This design was run with modified .lib files in place of the original ASAP7 PDK's. Gate delays, capacitances and power were changed (see the excerpt below), so these are not the results of the original ASAP7. The PDK's .lef, .gds and wire RC files are unchanged.

$ cat config.mk
export PLATFORM = asap7
export DESIGN_NAME = piso_tx
export DESIGN_NICKNAME = d
export VERILOG_FILES = /design/src/rtl/piso_pkg.sv /design/src/rtl/piso_tx.sv
export SDC_FILE = /design/constraint.sdc
export NUM_CORES = 1
export LEC_CHECK = 0
export ABC_AREA = 1
export BUFFER_PORTS_ARGS = -buffer_cell BUFx2_ASAP7_75t_R
export CAP_MARGIN = 25
export CORE_UTILIZATION = 55
export CORNER = TC
export CTS_CLUSTER_DIAMETER = 10
export DETAILED_ROUTE_END_ITERATION = 10
export GPL_TIMING_DRIVEN = 0
export PLACE_DENSITY = 0.72
export RECOVER_POWER = 25
export SLEW_MARGIN = 40
export SYNTH_ARGS = -nofsm -noshare
export SYNTH_HDL_FRONTEND = slang
export SYNTH_SLANG_ARGS = --single-unit
export TC_NLDM_LIB_FILES = /design/modified/asap7sc7p5t_AO_RVT_TT_nldm_211120.lib /design/modified/asap7sc7p5t_INVBUF_RVT_TT_nldm_220122.lib /design/modified/asap7sc7p5t_OA_RVT_TT_nldm_211120.lib /design/modified/asap7sc7p5t_SIMPLE_RVT_TT_nldm_211120.lib /design/modified/asap7sc7p5t_SEQ_RVT_TT_nldm_220123.lib
$ cat constraint.sdc
# times in ps, capacitances in fF
create_clock -name clk -period 530 [get_ports clk]
set_clock_uncertainty 20 [all_clocks]
set_input_delay 106 -clock clk [delete_from_list [all_inputs] [get_ports clk]]
set_output_delay 106 -clock clk [all_outputs]
set_load 2 [all_outputs]
$ cat src/rtl/piso_pkg.sv
// Shared types and constants for the parallel-in/serial-out transmitter.
package piso_pkg;

  typedef enum logic [1:0] {IDLE, SHIFT, GAP} piso_state_t;

  localparam int DEFAULT_WIDTH = 9;
  localparam int GAP_W         = 4;

endpackage

$ cat src/rtl/piso_tx.sv
// Parallel-in/serial-out transmitter: valid/ready word input, MSB-first serial
// output with bit-valid strobe and first/last framing, one-word holding register.
module piso_tx
  import piso_pkg::*;
#(
  parameter int WIDTH      = DEFAULT_WIDTH,
  parameter int GAP_CYCLES = 0
) (
  input  logic             clk,
  input  logic             clear,
  input  logic [WIDTH-1:0] pi_data,
  input  logic             pi_valid,
  output logic             pi_ready,
  output logic             so,
  output logic             so_valid,
  output logic             so_first,
  output logic             so_last,
  output logic             busy
);

  localparam int                CNT_W    = $clog2(WIDTH);
  localparam logic [CNT_W-1:0]  TOP_BIT  = CNT_W'(WIDTH - 1);
  localparam logic [GAP_W-1:0]  GAP_LAST = GAP_W'((GAP_CYCLES > 0) ? GAP_CYCLES - 1 : 0);

  piso_state_t      state_q, state_d;
  logic [WIDTH-1:0] shreg_q, shreg_d;
  logic [WIDTH-1:0] hold_q, hold_d;
  logic             hold_full_q, hold_full_d;
  logic [CNT_W-1:0] bitcnt_q, bitcnt_d;
  logic [GAP_W-1:0] gapcnt_q, gapcnt_d;

  logic so_q, so_d;
  logic so_valid_q, so_valid_d;
  logic so_first_q, so_first_d;
  logic so_last_q, so_last_d;
  logic busy_q, busy_d;

  logic accept;
  logic word_done;
  logic load_slot;

  assign pi_ready = !hold_full_q && !clear;
  assign accept   = pi_valid && pi_ready;

  always_ff @(posedge clk) begin
    if (clear) begin
      state_q     <= IDLE;
      shreg_q     <= '0;
      hold_q      <= '0;
      hold_full_q <= 1'b0;
      bitcnt_q    <= '0;
      gapcnt_q    <= '0;
      so_q        <= 1'b0;
      so_valid_q  <= 1'b0;
      so_first_q  <= 1'b0;
      so_last_q   <= 1'b0;
      busy_q      <= 1'b0;
    end else begin
      state_q     <= state_d;
      shreg_q     <= shreg_d;
      hold_q      <= hold_d;
      hold_full_q <= hold_full_d;
      bitcnt_q    <= bitcnt_d;
      gapcnt_q    <= gapcnt_d;
      so_q        <= so_d;
      so_valid_q  <= so_valid_d;
      so_first_q  <= so_first_d;
      so_last_q   <= so_last_d;
      busy_q      <= busy_d;
    end
  end

  always_comb begin
    state_d     = state_q;
    shreg_d     = shreg_q;
    hold_d      = hold_q;
    hold_full_d = hold_full_q;
    bitcnt_d    = bitcnt_q;
    gapcnt_d    = gapcnt_q;
    word_done   = (state_q == SHIFT) && (bitcnt_q == '0);
    // Edges where the shifter is free: a waiting word wins, else a fresh accept loads directly.
    load_slot   = (state_q == IDLE) || (word_done && (GAP_CYCLES == 0)) ||
                  ((state_q == GAP) && (gapcnt_q == GAP_LAST));
    if (load_slot) begin
      if (hold_full_q) begin
        shreg_d     = hold_q;
        hold_full_d = 1'b0;
        bitcnt_d    = TOP_BIT;
        state_d     = SHIFT;
      end else if (accept) begin
        shreg_d  = pi_data;
        bitcnt_d = TOP_BIT;
        state_d  = SHIFT;
      end else begin
        shreg_d  = '0;
        bitcnt_d = '0;
        state_d  = IDLE;
      end
    end else begin
      if (accept) begin
        hold_d      = pi_data;
        hold_full_d = 1'b1;
      end
      case (state_q)
        SHIFT: begin
          if (word_done) begin
            state_d  = GAP;
            gapcnt_d = '0;
            shreg_d  = '0;
          end else begin
            shreg_d  = shreg_q << 1;
            bitcnt_d = bitcnt_q - CNT_W'(1);
          end
        end
        GAP:     gapcnt_d = gapcnt_q + GAP_W'(1);
        default: ;
      endcase
    end
  end

  always_comb begin
    so_d       = 1'b0;
    so_valid_d = 1'b0;
    so_first_d = 1'b0;
    so_last_d  = 1'b0;
    busy_d     = (state_d != IDLE) || hold_full_d;
    if (state_d == SHIFT) begin
      so_d       = shreg_d[WIDTH-1];
      so_valid_d = 1'b1;
      so_first_d = (bitcnt_d == TOP_BIT);
      so_last_d  = (bitcnt_d == '0);
    end
  end

  assign so       = so_q;
  assign so_valid = so_valid_q;
  assign so_first = so_first_q;
  assign so_last  = so_last_q;
  assign busy     = busy_q;

endmodule

$ cat asap7_excerpts/config.mk
# Some lines of asap7/config.mk
# The design's config.mk overrides what is set with ?=.
export DONT_USE_CELLS          = *x1p*_ASAP7* *xp*_ASAP7*
export DONT_USE_CELLS          += SDF* ICG*
export MIN_ROUTING_LAYER       ?= M2
export MIN_CLK_ROUTING_LAYER   ?= M4
export MAX_ROUTING_LAYER       ?= M7
$ cat asap7_excerpts/tech.lef
# Some lines of asap7/lef/asap7_tech_1x_201209.lef
LAYER M1
  TYPE ROUTING ;
  DIRECTION VERTICAL ;
  PITCH 0.036 ;
  WIDTH 0.018 ;
END M1
LAYER M2
  TYPE ROUTING ;
  DIRECTION HORIZONTAL ;
  WIDTH 0.018 ;
  PITCH 0.045 0.036 ;
END M2
LAYER M3
  TYPE ROUTING ;
  DIRECTION VERTICAL ;
  PITCH 0.036 ;
  WIDTH 0.018 ;
END M3
LAYER M4
  TYPE ROUTING ;
  DIRECTION HORIZONTAL ;
  PITCH 0.048 ;
  WIDTH 0.024 ;
END M4
LAYER M5
  TYPE ROUTING ;
  DIRECTION VERTICAL ;
  PITCH 0.048 ;
  WIDTH 0.024 ;
END M5
LAYER M6
  TYPE ROUTING ;
  DIRECTION HORIZONTAL ;
  PITCH 0.064 ;
  WIDTH 0.032 ;
END M6
LAYER M7
  TYPE ROUTING ;
  DIRECTION VERTICAL ;
  PITCH 0.064 ;
  WIDTH 0.032 ;
  TYPE ROUTING ;
  DIRECTION VERTICAL ;
END M7
# Some lines of asap7/lef/asap7sc7p5t_28_R_1x_220121a.lef
SITE asap7sc7p5t
  CLASS CORE ;
  SIZE 0.054 BY 0.270 ;
END asap7sc7p5t
$ cat asap7_excerpts/setRC.tcl
# Some lines of asap7/setRC.tcl
# kohm/um and fF/um, for estimates until the routed wires are extracted.
set_layer_rc -layer M2 -resistance 4.62311E-02 -capacitance 1.84542E-01
set_layer_rc -layer M3 -resistance 3.63251E-02 -capacitance 1.53955E-01
set_layer_rc -layer M4 -resistance 2.03083E-02 -capacitance 1.89434E-01
set_layer_rc -layer M5 -resistance 1.93005E-02 -capacitance 1.71593E-01
set_layer_rc -layer M6 -resistance 1.18619E-02 -capacitance 1.76146E-01
set_layer_rc -layer M7 -resistance 1.25311E-02 -capacitance 1.47030E-01
set_wire_rc -signal -resistance 3.23151E-02 -capacitance 1.73323E-01
set_wire_rc -clock -resistance 5.13971E-02 -capacitance 1.44549E-01
$ cat asap7_excerpts/modified/cells.lib
/* Modified .lib (not the original ASAP7 values) */
/* Excerpt of the modified library that the flow read. It holds, for a selection of cell families,
   the type with the most instances after synthesis of the first run. It also covers part of the
   worst setup path after synthesis of the first run. Delay tables are given for some arcs of that
   path, cut to the rows and columns near its slews and loads. Where several tables fit an arc's
   edges, the slowest sets its delay; tables that set no delay on this path are left out. Further
   tables are examples, with their first few index points only. Units and nominal conditions, the
   same in each file, are given once. Everything else is left out. */
/* /design/modified/asap7sc7p5t_AO_RVT_TT_nldm_211120.lib (modified) */
library (asap7sc7p5t_AO_RVT_TT_nldm_211120) {
  delay_model : table_lookup;
  capacitive_load_unit (1,ff);
  leakage_power_unit : "1pW";
  time_unit : "1ps";
  voltage_unit : "1V";
  nom_voltage : 0.7;
  lu_table_template (delay_template_7x7_x1) {
    variable_1 : input_net_transition;
    variable_2 : total_output_net_capacitance;
  }
  power_lut_template (power_template_7x7_x1) {
    variable_1 : input_transition_time;
    variable_2 : total_output_net_capacitance;
  }
  cell (AOI211x1_ASAP7_75t_R) {
    area : 0.17496;
    leakage_power () {
      value : 85.3755;
    }
    pin (Y) {
      direction : output;
      function : "(!A1 * !B * !C) + (!A2 * !B * !C)";
      timing () {
        related_pin : "B";
        timing_sense : negative_unate;
        timing_type : combinational;
        when : "(!A1 * A2 * !C)";
        cell_rise (delay_template_7x7_x1) {
          index_1 ("10, 20, 40");
          index_2 ("0.72, 1.44, 2.88");
          values ( \
            "13.2108, 17.1809, 25.0137", \
            "15.5244, 19.5387, 27.3712", \
            "18.7802, 23.5918, 32.0768" \
          );
        }
      }
      internal_power () {
        related_pin : "C";
        when : "(!A1 * !A2 * !B)";
        rise_power (power_template_7x7_x1) {
          index_1 ("5, 10, 20");
          index_2 ("0.72, 1.44, 2.88");
          values ( \
            "0.275799, 0.279419, 0.282584", \
            "0.269054, 0.272547, 0.277823", \
            "0.263471, 0.267239, 0.269234" \
          );
        }
      }
    }
    pin (A1) {
      direction : input;
      capacitance : 0.706363;
    }
    pin (A2) {
      direction : input;
      capacitance : 0.77835;
    }
    pin (B) {
      direction : input;
      capacitance : 0.757378;
    }
    pin (C) {
      direction : input;
      capacitance : 0.829203;
    }
  }
}
/* /design/modified/asap7sc7p5t_INVBUF_RVT_TT_nldm_220122.lib (modified) */
library (asap7sc7p5t_INVBUF_RVT_TT_nldm_211120) {
  lu_table_template (delay_template_7x7_x1) {
    variable_1 : input_net_transition;
    variable_2 : total_output_net_capacitance;
  }
  cell (BUFx2_ASAP7_75t_R) {
    area : 0.0729;
    leakage_power () {
      value : 125.512;
    }
    pin (Y) {
      direction : output;
      function : "A";
    }
    pin (A) {
      direction : input;
      capacitance : 0.678534;
    }
  }
  cell (BUFx6f_ASAP7_75t_R) {
    area : 0.1458;
    pin (Y) {
      direction : output;
      function : "A";
      timing () {
        related_pin : "A";
        timing_sense : positive_unate;
        timing_type : combinational;
        cell_rise (delay_template_7x7_x1) {
          index_1 ("20, 40, 80, 160");
          index_2 ("5.76, 11.52");
          values ( \
            "29.2145, 34.8125", \
            "35.8917, 41.5512", \
            "45.0174, 50.7754", \
            "57.1584, 63.2095" \
          );
        }
      }
    }
    pin (A) {
      direction : input;
      capacitance : 1.52764;
    }
  }
  cell (INVx1_ASAP7_75t_R) {
    area : 0.04374;
    leakage_power () {
      value : 58.8326;
    }
    pin (Y) {
      direction : output;
      function : "!A";
    }
    pin (A) {
      direction : input;
      capacitance : 0.731515;
    }
  }
  cell (INVx5_ASAP7_75t_R) {
    area : 0.10206;
    pin (Y) {
      direction : output;
      function : "!A";
      timing () {
        related_pin : "A";
        timing_sense : negative_unate;
        timing_type : combinational;
        cell_rise (delay_template_7x7_x1) {
          index_1 ("40, 80, 160");
          index_2 ("2.88, 5.76");
          values ( \
            "22.5962, 30.0156", \
            "30.361, 40.7379", \
            "40.9448, 55.1154" \
          );
        }
      }
    }
    pin (A) {
      direction : input;
      capacitance : 3.43084;
    }
  }
}
/* /design/modified/asap7sc7p5t_OA_RVT_TT_nldm_211120.lib (modified) */
library (asap7sc7p5t_OA_RVT_TT_nldm_211120) {
  lu_table_template (delay_template_7x7_x1) {
    variable_1 : input_net_transition;
    variable_2 : total_output_net_capacitance;
  }
  cell (OA21x2_ASAP7_75t_R) {
    area : 0.10206;
    leakage_power () {
      value : 245.394;
    }
    pin (Y) {
      direction : output;
      function : "(A1 * B) + (A2 * B)";
      timing () {
        related_pin : "A1";
        timing_sense : positive_unate;
        timing_type : combinational;
        cell_rise (delay_template_7x7_x1) {
          index_1 ("5, 10, 20");
          index_2 ("1.44, 2.88, 5.76");
          values ( \
            "34.9179, 41.0231, 51.6195", \
            "37.4357, 43.5367, 54.12", \
            "42.9156, 48.924, 59.5259" \
          );
        }
      }
    }
    pin (A1) {
      direction : input;
      capacitance : 0.615699;
    }
    pin (A2) {
      direction : input;
      capacitance : 0.649229;
    }
    pin (B) {
      direction : input;
      capacitance : 0.635646;
    }
  }
}
/* /design/modified/asap7sc7p5t_SIMPLE_RVT_TT_nldm_211120.lib (modified) */
library (asap7sc7p5t_SIMPLE_RVT_TT_nldm_211120) {
  lu_table_template (delay_template_7x7_x1) {
    variable_1 : input_net_transition;
    variable_2 : total_output_net_capacitance;
  }
  power_lut_template (power_template_7x7_x1) {
    variable_1 : input_transition_time;
    variable_2 : total_output_net_capacitance;
  }
  cell (AND2x2_ASAP7_75t_R) {
    area : 0.08748;
    leakage_power () {
      value : 119.829;
    }
    pin (Y) {
      direction : output;
      function : "(A * B)";
      timing () {
        related_pin : "A";
        timing_sense : positive_unate;
        timing_type : combinational;
        cell_rise (delay_template_7x7_x1) {
          index_1 ("5, 10");
          index_2 ("1.44, 2.88");
          values ( \
            "28.6475, 33.9301", \
            "30.4333, 35.6999" \
          );
        }
      }
    }
    pin (A) {
      direction : input;
      capacitance : 0.468826;
    }
    pin (B) {
      direction : input;
      capacitance : 0.510532;
    }
  }
  cell (NAND2x1_ASAP7_75t_R) {
    area : 0.08748;
    leakage_power () {
      value : 102.184;
    }
    pin (Y) {
      direction : output;
      function : "(!A) + (!B)";
    }
    pin (A) {
      direction : input;
      capacitance : 1.00999;
    }
    pin (B) {
      direction : input;
      capacitance : 1.01014;
    }
  }
  cell (NAND2x2_ASAP7_75t_R) {
    area : 0.1458;
    pin (Y) {
      direction : output;
      function : "(!A) + (!B)";
      timing () {
        related_pin : "B";
        timing_sense : negative_unate;
        timing_type : combinational;
        cell_rise (delay_template_7x7_x1) {
          index_1 ("20, 40, 80");
          index_2 ("5.76, 11.52");
          values ( \
            "31.6939, 47.7439", \
            "41.8141, 58.3964", \
            "56.8642, 77.8439" \
          );
        }
      }
    }
    pin (A) {
      direction : input;
      capacitance : 1.96049;
    }
    pin (B) {
      direction : input;
      capacitance : 2.08031;
    }
  }
  cell (NOR2x1_ASAP7_75t_R) {
    area : 0.08748;
    leakage_power () {
      value : 129.659;
    }
    pin (Y) {
      direction : output;
      function : "(!A * !B)";
      internal_power () {
        related_pin : "B";
        rise_power (power_template_7x7_x1) {
          index_1 ("5, 10");
          index_2 ("0.72, 1.44");
          values ( \
            "0.262293, 0.267434", \
            "0.253977, 0.261887" \
          );
        }
      }
    }
    pin (A) {
      direction : input;
      capacitance : 1.02139;
    }
    pin (B) {
      direction : input;
      capacitance : 1.03752;
    }
  }
  cell (NOR3x2_ASAP7_75t_R) {
    area : 0.2916;
    pin (Y) {
      direction : output;
      function : "(!A * !B * !C)";
      timing () {
        related_pin : "A";
        timing_sense : negative_unate;
        timing_type : combinational;
        cell_rise (delay_template_7x7_x1) {
          index_1 ("20, 40");
          index_2 ("2.88, 5.76");
          values ( \
            "19.0632, 25.7599", \
            "23.761, 32.2023" \
          );
        }
      }
    }
    pin (A) {
      direction : input;
      capacitance : 2.71611;
    }
    pin (B) {
      direction : input;
      capacitance : 2.65622;
    }
    pin (C) {
      direction : input;
      capacitance : 2.45033;
    }
  }
  cell (OR3x1_ASAP7_75t_R) {
    area : 0.08748;
    leakage_power () {
      value : 109.653;
    }
    pin (Y) {
      direction : output;
      function : "(A) + (B) + (C)";
      timing () {
        related_pin : "A";
        timing_sense : positive_unate;
        timing_type : combinational;
        cell_rise (delay_template_7x7_x1) {
          index_1 ("5, 10, 20");
          index_2 ("0.72, 1.44");
          values ( \
            "14.236, 17.5105", \
            "16.029, 19.2973", \
            "19.1053, 22.3815" \
          );
        }
      }
    }
    pin (A) {
      direction : input;
      capacitance : 0.757132;
    }
    pin (B) {
      direction : input;
      capacitance : 0.707919;
    }
    pin (C) {
      direction : input;
      capacitance : 0.708285;
    }
  }
  cell (XOR2x2_ASAP7_75t_R) {
    area : 0.16038;
    leakage_power () {
      value : 299.119;
    }
    pin (Y) {
      direction : output;
      function : "(A * !B) + (!A * B)";
      timing () {
        related_pin : "A";
        timing_sense : positive_unate;
        timing_type : combinational;
        when : "!B";
        cell_rise (delay_template_7x7_x1) {
          index_1 ("5, 10, 20");
          index_2 ("1.44, 2.88");
          values ( \
            "23.5173, 27.5057", \
            "24.7488, 28.7345", \
            "27.0324, 30.9995" \
          );
        }
      }
    }
    pin (A) {
      direction : input;
      capacitance : 0.84717;
    }
    pin (B) {
      direction : input;
      capacitance : 0.894269;
    }
  }
}
/* /design/modified/asap7sc7p5t_SEQ_RVT_TT_nldm_220123.lib (modified) */
library (asap7sc7p5t_SEQ_RVT_TT_nldm_220123) {
  lu_table_template (delay_template_7x7) {
    variable_1 : input_net_transition;
    variable_2 : total_output_net_capacitance;
  }
  power_lut_template (passive_power_template_7x1) {
    variable_1 : input_transition_time;
  }
  cell (DFFHQNx1_ASAP7_75t_R) {
    area : 0.2916;
    leakage_power () {
      value : 365.282;
    }
    pin (QN) {
      direction : output;
      function : "IQN";
      timing () {
        related_pin : "CLK";
        timing_sense : non_unate;
        timing_type : rising_edge;
        cell_fall (delay_template_7x7) {
          index_1 ("5, 10, 20");
          index_2 ("5.76, 11.52, 23.04");
          values ( \
            "65.6615, 84.6426, 119.743", \
            "67.261, 86.2374, 121.354", \
            "70.2734, 89.2564, 124.367" \
          );
        }
      }
    }
    pin (CLK) {
      direction : input;
      capacitance : 0.50322;
      internal_power () {
        when : "(!D * !QN)";
        fall_power (passive_power_template_7x1) {
          index_1 ("5, 10");
          values ( \
            "1.00421, 0.998209" \
          );
        }
      }
    }
    pin (D) {
      direction : input;
      capacitance : 0.592351;
    }
    ff (IQN,IQNN) {
      clocked_on : "CLK";
      next_state : "!D";
    }
  }
}
(results with the modified .lib)
* Yosys cells after proc, flatten, opt, wreduce, memory -nomap -nowiden *
Index checks and enable logic that the tools add are counted.

operators by class
  reduce and logical (&&, ||, !) cells = 19
  add/subtract/negate cells = 2
  equality and inequality tests = 5
  bitwise operators = 2
  multiplexer cells = 20

operators with widths
  cell                                                                   number
  9-bit two-way mux                                                      5
  4-bit two-way mux                                                      6
  4-bit zero test                                                        3
  4-bit one-hot mux with 2 select lines                                  1
  2-bit two-way mux                                                      3
  2-bit nonzero test                                                     3
  1-bit two-way mux                                                      5
  4-bit by 1-bit adder with 4-bit output, second input constant          1
  2-bit by 1-bit equality test with 1-bit output, second input constant  2
  4-bit equality test, second input constant                             1
  1-bit logical AND                                                      4
  4-bit by 1-bit subtractor with 4-bit output, second input constant     1
  1-bit logical OR                                                       3
  3-bit AND reduction                                                    1
  2-bit equality test, second input constant                             1
  1-bit zero test                                                        2
  2-bit zero test                                                        1
  2-bit inequality test, second input constant                           1
  1-bit NOT                                                              2
  2-bit AND reduction                                                    1
  2-bit OR reduction                                                     1

word-level totals
  bits in registers = 34
  output and inout port bits = 6
  logic and storage cells = 60
  input port bits = 12

* Longest topological paths before layout *
Gate-level depths: netlist of the first run.

  depth after elaboration = 9
  depth in mapped cells = 8
  mapped depth without buffers = 7

* Worst setup path before layout of the first run *
OpenSTA, ideal clock, no wires.

  path type = reg-to-reg
  from = register state_q[0]
  to = register hold_q[7]
  clock period less this slack = 344.6 ps
  slack = 185.4 ps
  arrival time = 306.0 ps
  path buffers = 1
  stages on the path, launching flop included = 9
  library setup time = 18.6 ps
  required time = 491.4 ps
  cell sequence = DFFHQNx1 -> INVx5 -> NAND2x2 -> NOR3x2 -> NOR2x2 -> NAND2x2 -> BUFx6f -> NOR2x1 -> AOI211x1

between the ends
  longest elaborated chain between the ends = 6
  elaborated cells between the ends (all ways) = 9
  those cells by class = 2 x eq/ne; 1 x bitwise; 6 x reduce/logical

RTL lines
  element                                         line           source
  start: declaration                              piso_tx.sv:25  piso_state_t state_q, state_d;
  start signal: assignment                        piso_tx.sv:59  state_q <= state_d;
  2-bit by 1-bit equality test with 1-bit output  piso_tx.sv:80  word_done = (state_q == SHIFT) && (bitcnt_q == '0);
  1-bit logical AND                               piso_tx.sv:80
  1-bit logical OR                                piso_tx.sv:82  load_slot = (state_q == IDLE) || (word_done && (GAP_CYCLES == 0)) ||
  1-bit logical OR (*)                            piso_tx.sv:82
  1-bit NOT (no source line) (*)                  -
  2-bit AND reduction (no source line) (*)        -
  end signal: assignment                          piso_tx.sv:61  hold_q <= hold_d;
  end: declaration                                piso_tx.sv:27  logic [WIDTH-1:0] hold_q, hold_d;

Every way passes the cells marked *; elsewhere a longest branch is shown, timed or not.
A chain may end at the register's enable or synchronous reset.

* Worst setup path in the final report of the first run *
  from = register hold_full_q
  to = output port pi_ready

between the ends
  longest elaborated chain between the ends = 2

RTL lines
  element                   line           source
  start: declaration        piso_tx.sv:28  logic hold_full_q, hold_full_d;
  start signal: assignment  piso_tx.sv:62  hold_full_q <= hold_full_d;
  1-bit zero test           piso_tx.sv:42  assign pi_ready = !hold_full_q && !clear;
  1-bit logical AND         piso_tx.sv:42
  end: declaration          piso_tx.sv:13  output logic pi_ready,

No other way between the ends.

* The excerpt's cells in the synthesized netlist of the first run *
cells by type
  cell              number  area (µm²)
  DFFHQNx1          34      9.914
  INVx1             29      1.268
  NOR2x1            25      2.187
  NAND2x1           20      1.750
  AOI211x1          13      2.274
  BUFx2             5       0.364
  AND2x2            4       0.350
  XOR2x2            2       0.321
  NAND2x2           2       0.292
  OA21x2            2       0.204
  OR3x1             2       0.175
  NOR3x2            1       0.292
  BUFx6f            1       0.146
  INVx5             1       0.102
  other types (11)  47      5.438
  total             188     25.078

* Slew, load and delay along the worst setup path after synthesis of the first run *
OpenSTA, ideal clock, no wires.

start of the path
  path type = reg-to-reg
  launch clock arrival = 0.0 ps

arc by arc
  cell      arc        edges         slew at the input (ps)  fanout  load (fF)  cell delay (ps)
  DFFHQNx1  CLK -> QN  rise -> fall  0.0                     4       6.40       66.2
  INVx5     A -> Y     fall -> rise  52.5                    4       4.82       30.6
  NAND2x2   B -> Y     rise -> fall  35.0                    3       4.76       27.7
  NOR3x2    A -> Y     fall -> rise  35.4                    4       4.38       26.9
  NOR2x2    A -> Y     rise -> fall  37.0                    5       5.81       30.9
  NAND2x2   B -> Y     fall -> rise  34.4                    9       9.83       50.6
  BUFx6f    A -> Y     rise -> rise  72.9                    10      7.92       45.6
  NOR2x1    B -> Y     rise -> fall  23.5                    1       0.76       14.2
  AOI211x1  B -> Y     fall -> rise  13.8                    1       0.59       13.4

end of the path
  arrival time = 306.0 ps
  required time = 491.4 ps
  slack = 185.4 ps

(results with the modified .lib)
==> results.py, run 1 <==
metrics = {
    "power": {
        "peakVddDrop_uv": 1140,
        "p_clk_share_pct": 18.2,
        "p_int_uw": 163,
        "power_frac_comb_pct": 13.2,
        "p_per_area_nw_per_um2": 7320,
        "p_leak_uw": 0.0277,
        "pwr-share-seq_pct": 68.6,
        "p_sw_uw": 43.2,
        "p_sw_share_pct": 21.0,
    },
    "placement": {
        "place_ws_ps": 133,
        "hpwl_um": 314,
        "gp_congestion": 0.516,
        "placed_cells": 253,
        "dpl_cell_area_sq_um": 27.7,
        "portBuffers": 17,
    },
    "drt": {
        "drc": 0,
        "wl_um": 401,
        "drt_first_pass_iters": 4,
        "drt_iter0_drc": 20,
        "postRouteAntennaNets": 0,
        "vias_per_cell": 6.12,
        "avgRoutedWirePerCell_um": 1.54,
        "num_vias": 1591,
    },
    "clock_network": {
        "holdBufCountCts": 0,
        "cts_max_path_buffers": 2,
        "cts_sinks": 34,
        "cts_tree": "done",
        "clk_latency_ps": 72,
        "cts.repair.resized": 0,
        "cts-buffers-inserted": 5,
        "clk_pin_slew_ps": 42,
        "root_buffer": "BUFx2",
        "htree_levels": 2,
        "cts_setup_buffers": 0,
    },
    "global_routing": {
        "grt_max_degree": 11,
        "overflow": 0,
        "m2_usage_pct": 16.0,
        "grt_pass1_wl_um": 666,
        "m4_usage_pct": 2.36,
        "busiest_layer": "M2",
        "grt_pass1_vias": 1521,
        "grt_usage_pct": 6.87,
        "use_m3_pct": 12.8,
    },
    "floorplanning": {
        "ioPinCount": 18,
        "die_y_um": 8.75,
        "core_area_sq_um": 43.4,
        "die_area_sq_um": 76.6,
        "initial_utilization_pct": 57.8,
        "row_count": 24,
        "fp.dieW_um": 8.75,
    },
    "critical_path": {
        "crit_arrival_ps": 281,
        "path_class": "register to primary output",
        "worstPathMaxFanout": 10,
        "cp-end-kind": "primary output",
        "cp-start-kind": "register",
        "required_ps": 404,
    },
    "synth": {
        "yosysTopAreaCellShare_pct": 39.5,
        "yosysSeqAreaShare_pct": 39.5,
        "yosys-top-cells-count": "34 x DFFHQNx1, 29 x INVx1, 25 x NOR2x1",
        "yosysWarnings": 1,
        "ys_ff_latch": 34,
        "syn_area_sq_um": 25.1,
        "async_flop_share_pct": 0,
        "syn_inst": 188,
        "synth_area_leader_cell": "DFFHQNx1",
        "yosysUniqueCellTypes": 25,
        "synth_area_leaders": "DFFHQNx1 40%, AOI211x1 9.1%, NOR2x1 8.7%",
        "syn-num-nets": 200,
        "synth.avg_cell_area_sq_um": 0.133,
        "yosys.cell_count.top_type": "DFFHQNx1",
        "ys.flop_type": "DFFHQNx1",
    },
    "timing": {
        "grt_setup_unrepaired": "no",
        "fin_crit_ps": 407,
        "setup_viol": 0,
        "slew_headroom_pct": 70.6,
        "max_freq_ghz": 2.46,
        "fin_tns_setup_ps": 0,
        "slew_viol_final": 0,
        "hold_viol": 0,
        "fin_crit_sh_pct": 76.8,
        "fin_ws_ps": 123,
        "tightest_slew_ps": 94.0,
    },
    "cells_and_area": {
        "area_growth_pct": 12.2,
        "fill_cells": 231,
        "fin_cells": 260,
        "final_nets": 224,
        "stdcell_area_sq_um": 28.1,
        "layout-drive-gt1-share_pct": 20.8,
        "antenna_cells": 0,
        "utilization_pct": 64.9,
    },
    "run": {
        "maxCapViolCount": 0,
    },
    "worst_hold_path": {
        "hp-class": "register to register",
    },
    "status": {
        "status": "finished, final reports clean",
    },
}
[power by group through the flow]
stage | registers, uW | logic [uW] | clock network [uW]
after floorplan | 147 | 22.1 | 0
after global placement | 147 | 27.1 | 0
after detailed placement | 147 | 27.4 | 0
after CTS | 141 | 27.5 | 38.0
after global routing | 141 | 28.6 | 40.0
final | 141 | 27.2 | 37.4
[placed cells by master, fill, tap and decap left out]
cell	synthesis	layout
BUFx3	1	1
OAI21x1	1	1
OR2x2	1	1
AO21x1	8	8
DFFHQNx1	34	34
XOR2x2	2	2
NOR2x2	1	1
AOI22x1	8	8
INVx5	1	1
AND3x1	2	2
AOI21x1	13	13
AND2x2	4	4
NAND2x2	2	1
NOR3x1	2	2
NOR3x2	1	1
INVx1	29	30
AO32x1	9	9
NOR2x1	25	25
AOI211x1	13	13
NAND2x1	20	21
OR3x1	2	2
BUFx6f	1	1
OA21x2	2	2
BUFx2	5	29
[cells by family after synthesis]
kind of cell	share of synthesized area [%]
and+or+nand+nor	23.0
AOI/OAI and AO/OA	28.0
buffers and inverters	8.14
DFF	39.5
xor gates and xnor gates	1.28
[flip-flops by register name, indices dropped and copies added (netlist names)]
| name | flops |
|---|---|
| so | 1 |
| busy | 1 |
| shreg_q | 9 |
| so_last | 1 |
| so_valid | 1 |
| hold_full_q | 1 |
| so_first | 1 |
| bitcnt_q | 4 |
| hold_q | 9 |
| state_q | 2 |
| gapcnt_q | 4 |
[area by class of cell]
cell class              count  area [sq um]  share of cell area (%)
plain buffers               7         0.598                    2.12
clock buffers               7         0.510                    1.81
inverters                  31          1.41                    5.03
multi-input cells         116          13.1                    46.4
flip-flops and latches     34          9.91                    35.2
well taps                  48          1.40                    4.97
repair buffers             17          1.24                    4.40
[per-stage QoR]
step / hold slack (ps) / power [uW]
after floorplan: 31.7 / 169
after global placement: 33.1 / 175
after detailed placement: 33.2 / 175
after CTS: 33.1 / 207
after global routing: 34.5 / 210
final: 32.8 / 206
[worst paths after layout]
path | slack (ps) | to | cells past startpoint | start
max | 123 | pi_ready | 4 | hold_full_q
max reg2reg | 139 | hold_q[7] | 8 | state_q[0]
min reg2reg | 33 | hold_q[2] | 1 | hold_q[2]
min | 33 | hold_q[2] | 1 | hold_q[2]
[metal layers]
metal  vias up  wire, um  part of all wire [%]
M4          16        25                   6.2
M2         848       169                    42
M7           -         0                     0
M1         671         -                     -
M3          56       193                    48
M6           0         0                     0
M5           0        12                   3.0
[critical path: stages, from the launching register on]
cell,delay [ps]
DFFHQNx1,56
INVx1,24
BUFx2,45
NOR2x1,38
BUFx2,44
No activity file was read; power rests on OpenSTA's default activity.
==> run 2: changes to the inputs <==
clock period = 410 ps   (was 530 ps; I/O delays follow)
(results with the modified .lib)
==> results.py, run 2 (same netlist as run 1, synthesis figures left out) <==
metrics = {
    "status": {
        "status": "finished, final reports clean",
    },
    "clock_network": {
        "cts_sinks": 34,
        "holdBufCountCts": 0,
        "root_buffer": "BUFx2",
        "clk_latency_ps": 72,
        "htree_levels": 2,
        "clk_pin_slew_ps": 42,
        "cts_tree": "done",
        "cts.repair.resized": 0,
        "cts-buffers-inserted": 5,
        "cts_setup_buffers": 0,
        "cts_max_path_buffers": 2,
    },
    "floorplanning": {
        "row_count": 24,
        "core_area_sq_um": 43.4,
        "die_y_um": 8.75,
        "fp.dieW_um": 8.75,
        "initial_utilization_pct": 57.8,
        "die_area_sq_um": 76.6,
        "ioPinCount": 18,
    },
    "power": {
        "p_clk_share_pct": 18.2,
        "p_sw_uw": 56.1,
        "p_sw_share_pct": 21.0,
        "power_frac_comb_pct": 13.3,
        "pwr-share-seq_pct": 68.5,
        "p_leak_uw": 0.0279,
        "p_int_uw": 210,
        "peakVddDrop_uv": 1480,
        "p_per_area_nw_per_um2": 9440,
    },
    "timing": {
        "slew_viol_final": 0,
        "fin_crit_sh_pct": 93.4,
        "fin_tns_setup_ps": 0,
        "slew_headroom_pct": 71.1,
        "grt_setup_unrepaired": "no",
        "hold_viol": 0,
        "fin_ws_ps": 27.2,
        "max_freq_ghz": 2.61,
        "setup_viol": 0,
        "tightest_slew_ps": 92.4,
        "fin_crit_ps": 383,
    },
    "cells_and_area": {
        "largestRegisters": "hold_q x9, shreg_q x9",
        "area_growth_pct": 12.6,
        "final_cell_mix": "34 x DFFHQNx1, 29 x INVx1, 29 x BUFx2",
        "area.sequential_sq_um": 9.91,
        "final_nets": 224,
        "multi_input_area_sq_um": 13.1,
        "fill_cells": 229,
        "layout-drive-gt1-share_pct": 21.7,
        "final_common_cell": "DFFHQNx1",
        "antenna_cells": 0,
    },
    "placement": {
        "portBuffers": 17,
        "hpwl_um": 314,
        "place_ws_ps": 36.7,
        "gp_congestion": 0.516,
    },
    "critical_path": {
        "crit_arrival_ps": 281,
        "worstPathMaxFanout": 10,
        "cp-start-kind": "register",
        "cp-end-kind": "primary output",
        "required_ps": 308,
        "path_class": "register to primary output",
    },
    "global_routing": {
        "grt_pass1_wl_um": 666,
        "grt_usage_pct": 6.87,
        "grt_pass1_vias": 1521,
        "overflow": 0,
        "grt_max_degree": 11,
    },
    "drt": {
        "drc": 0,
        "wl_um": 401,
        "num_vias": 1594,
        "postRouteAntennaNets": 0,
        "vias_per_cell": 6.13,
        "avgRoutedWirePerCell_um": 1.54,
        "drt_iter0_drc": 20,
        "drt_first_pass_iters": 2,
    },
    "worst_hold_path": {
        "hp-class": "input pin to register",
    },
    "run": {
        "maxCapViolCount": 0,
    },
}
==> run 2: cell types whose count changed in the layout (fill, tap and decap cells not counted) <==
cell | before | now
INVx1 | 30 | 29
INVx3 | 0 | 1
NAND2x1 | 21 | 20
NAND2x2 | 1 | 2
==> run 2: area by class of cell <==
cell class,count,share of cell area (%)
sequential,34,35.1
inverter,31,5.11
buffer,7,2.12
multi-input combinational,116,46.5
tap,48,4.96
timing repair buffer,17,4.39
clock buffer,7,1.81
==> run 2: power by group through the flow <==
stage	sequential (uW)	clock, uW	combinational [uW]
CTS	183	49.1	35.6
finish	183	48.4	35.4
floorplan	190	0	28.5
global placement	191	0	35.0
global route	183	51.7	37.1
detailed placement	191	0	35.5
==> run 2: final timing paths <==
| path | startpoint | to | slack [ps] | cells past startpoint |
|---|---|---|---|---|
| worst min register to register | hold_q[2] | hold_q[2] | 33 | 1 |
| worst max-delay path | hold_full_q | pi_ready | 27 | 4 |
| worst max register to register | state_q[0] | hold_q[7] | 32 | 8 |
| worst min-delay path | pi_data[2] | hold_q[2] | 15 | 3 |
==> run 2: per-layer routing <==
layer / GRT usage, % / up-vias / wire [um]
M1: - / 671 / -
M2: 16.0 / 852 / 169
M3: 12.8 / 55 / 193
M4: 2.36 / 16 / 25
M5: 2.36 / 0 / 12
M6: 0 / 0 / 0
M7: 0 / - / 0
==> run 2: critical path, cell delays in order (launching register included) <==
cell and delay (ps):
DFFHQNx1 56, INVx1 24, BUFx2 46, NOR2x1 37, BUFx2 44
==> run 2: metrics by stage <==
step | util, % | cells | total power (uW) | cell area, sq um | hold WS, ps
final | 65.1 | 260 | 267 | 28.2 | 14.7
after global routing | 65.1 | 260 | 272 | 28.2 | 11.1
after CTS | 65.1 | 260 | 267 | 28.2 | 14.5
after detailed placement | 63.9 | 253 | 226 | 27.7 | 33.2
after global placement | 63.9 | 253 | 226 | 27.7 | 33.1
after floorplan | - | 188 | 219 | 25.1 | 31.7
==> run 3: changes to the inputs <==
CORE_UTILIZATION = 59   (was 55)
PLACE_DENSITY = 0.77   (was 0.72)
clock period = 370 ps   (was 410 ps; I/O delays follow)
(results with the modified .lib)
==> results.py, run 3 (same netlist as run 1, synthesis figures left out) <==
metrics = {
    "timing": {
        "fin_crit_ps": 354,
        "tightest_slew_ps": 95.5,
        "max_freq_ghz": 2.83,
        "hold_viol": 0,
        "slew_viol_final": 0,
        "grt_setup_unrepaired": "no",
        "slew_headroom_pct": 70.2,
        "fin_tns_setup_ps": 0,
        "fin_crit_sh_pct": 95.6,
        "setup_viol": 0,
    },
    "critical_path": {
        "required_ps": 276,
        "cp-end-kind": "primary output",
        "cpMaxStageDelayCell": "DFFHQNx1",
        "crit_chain": "INVx1, BUFx3, NOR2x2, BUFx2",
        "crit_arrival_ps": 260,
        "cp-start-kind": "register",
        "worstPathMaxFanout": 9,
        "cp_slowest_stage_delay_ps": 57,
        "path_class": "register to primary output",
    },
    "clock_network": {
        "clk_pin_slew_ps": 45,
        "cts_max_path_buffers": 2,
        "root_buffer": "BUFx2",
        "cts_tree": "done",
        "holdBufCountCts": 0,
        "htree_levels": 2,
        "cts-buffers-inserted": 5,
        "cts_sinks": 34,
        "clk_latency_ps": 74,
    },
    "drt": {
        "drt_iter0_drc": 20,
        "postRouteAntennaNets": 0,
        "avgRoutedWirePerCell_um": 1.50,
        "wl_um": 395,
        "num_vias": 1618,
        "drc": 0,
        "vias_per_cell": 6.15,
        "drt_first_pass_iters": 4,
    },
    "floorplanning": {
        "die_y_um": 8.52,
        "initial_utilization_pct": 62.3,
        "core_area_sq_um": 40.2,
        "ioPinCount": 18,
        "row_count": 23,
        "die_area_sq_um": 72.6,
        "fp.dieW_um": 8.52,
    },
    "power": {
        "p_total_uw": 311,
        "p_sw_share_pct": 20.7,
        "p_per_area_nw_per_um2": 10800,
        "p_clk_share_pct": 22.0,
        "p_leak_uw": 0.0292,
        "pwr-share-seq_pct": 65.0,
        "p_sw_uw": 64.5,
        "power_frac_comb_pct": 13.0,
        "p_int_uw": 247,
        "peakVddDrop_uv": 3660,
    },
    "cells_and_area": {
        "layout-drive-gt1-share_pct": 24.4,
        "area_growth_pct": 15.2,
        "final_nets": 228,
        "antenna_cells": 0,
        "final_common_cell": "DFFHQNx1",
        "largestRegisters": "hold_q x9, shreg_q x9",
        "final_cell_mix": "34 x DFFHQNx1, 28 x INVx1, 27 x BUFx2",
        "fill_cells": 214,
    },
    "global_routing": {
        "overflow": 0,
        "grt_pass1_wl_um": 674,
        "grt_usage_pct": 7.61,
        "grt_max_degree": 11,
        "grt_pass1_vias": 1565,
    },
    "run": {
        "maxCapViolCount": 0,
    },
    "placement": {
        "gp_congestion": 0.518,
        "hpwl_um": 302,
        "portBuffers": 17,
    },
    "worst_hold_path": {
        "hp-class": "input pin to register",
    },
    "status": {
        "status": "finished, final reports clean",
    },
}
==> run 3: cell count changes in the layout (fill, tap and decap cells not counted), sizes merged <==
cell / previous run / this run
BUF: 31 / 36
==> run 3: path summary, 6_finish.rpt <==
| check | start | to | slack, ps | cells after the start |
|---|---|---|---|---|
| max | hold_full_q | pi_ready | 16 | 4 |
| min | pi_data[7] | hold_q[7] | 6 | 3 |
| max reg2reg | state_q[0] | hold_q[4] | 18 | 8 |
| min reg2reg | hold_q[2] | hold_q[2] | 33 | 1 |
==> run 3: final cells by class <==
class                   count  area [sq um]  share of cell area (%)
multi-input cells         116          13.2                    45.6
well taps                  46          1.34                    4.64
clock buffers               8         0.758                    2.62
plain buffers               7         0.642                    2.22
inverters                  31          1.46                    5.05
flip-flops and latches     34          9.91                    34.3
repair buffers             21          1.59                    5.50
==> run 3: worst max-delay path, delay by kind of cell, from the launching register on <==
family / cells / cell delay (ps)
buffers and inverters: 3 / 106
and+or+nand+nor: 1 / 23
DFF: 1 / 57
==> run 3: power by group through the flow <==
stage          Sequential [uW]  Clock, uW  Combinational (uW)
4_1_cts                    202       69.3                39.9
5_1_grt                    203       72.6                42.2
3_5_place_dp               211          0                39.2
6_report                   202       68.6                40.4
2_1_floorplan              211          0                31.6
3_3_place_gp               211          0                38.8
==> run 3: per-stage QoR <==
| stage | utilization [%] | hold WS [ps] | std cells | worst slack (ps) | instance area (sq um) |
|---|---|---|---|---|---|
| floorplan | - | 31.7 | 188 | 25.4 | 25.1 |
| global route | 71.8 | 2.02 | 263 | 6.18 | 28.9 |
| CTS | 71.2 | 3.95 | 261 | 0.0359 | 28.6 |
| detailed placement | 68.7 | 33.3 | 251 | 2.91 | 27.7 |
| finish | 71.8 | 5.53 | 263 | 16.2 | 28.9 |
| global placement | 68.7 | 33.2 | 251 | 5.29 | 27.7 |
==> run 3: layer usage <==
metal / global-route usage (%) / wire [um] / vias to the layer above
M1: - / - / 680
M6: 0 / 0 / 0
M5: 2.69 / 14 / 0
M2: 15.9 / 152 / 855
M7: 0 / 0 / -
M3: 15.7 / 201 / 67
M4: 2.80 / 26 / 16
==> run 3: repair_timing <==
item | CTS | global route
gates resized for setup | 1 | 5
setup endpoints to repair | 2 | 11
pin swaps | 1 | 0
setup buffers | 2 | 2
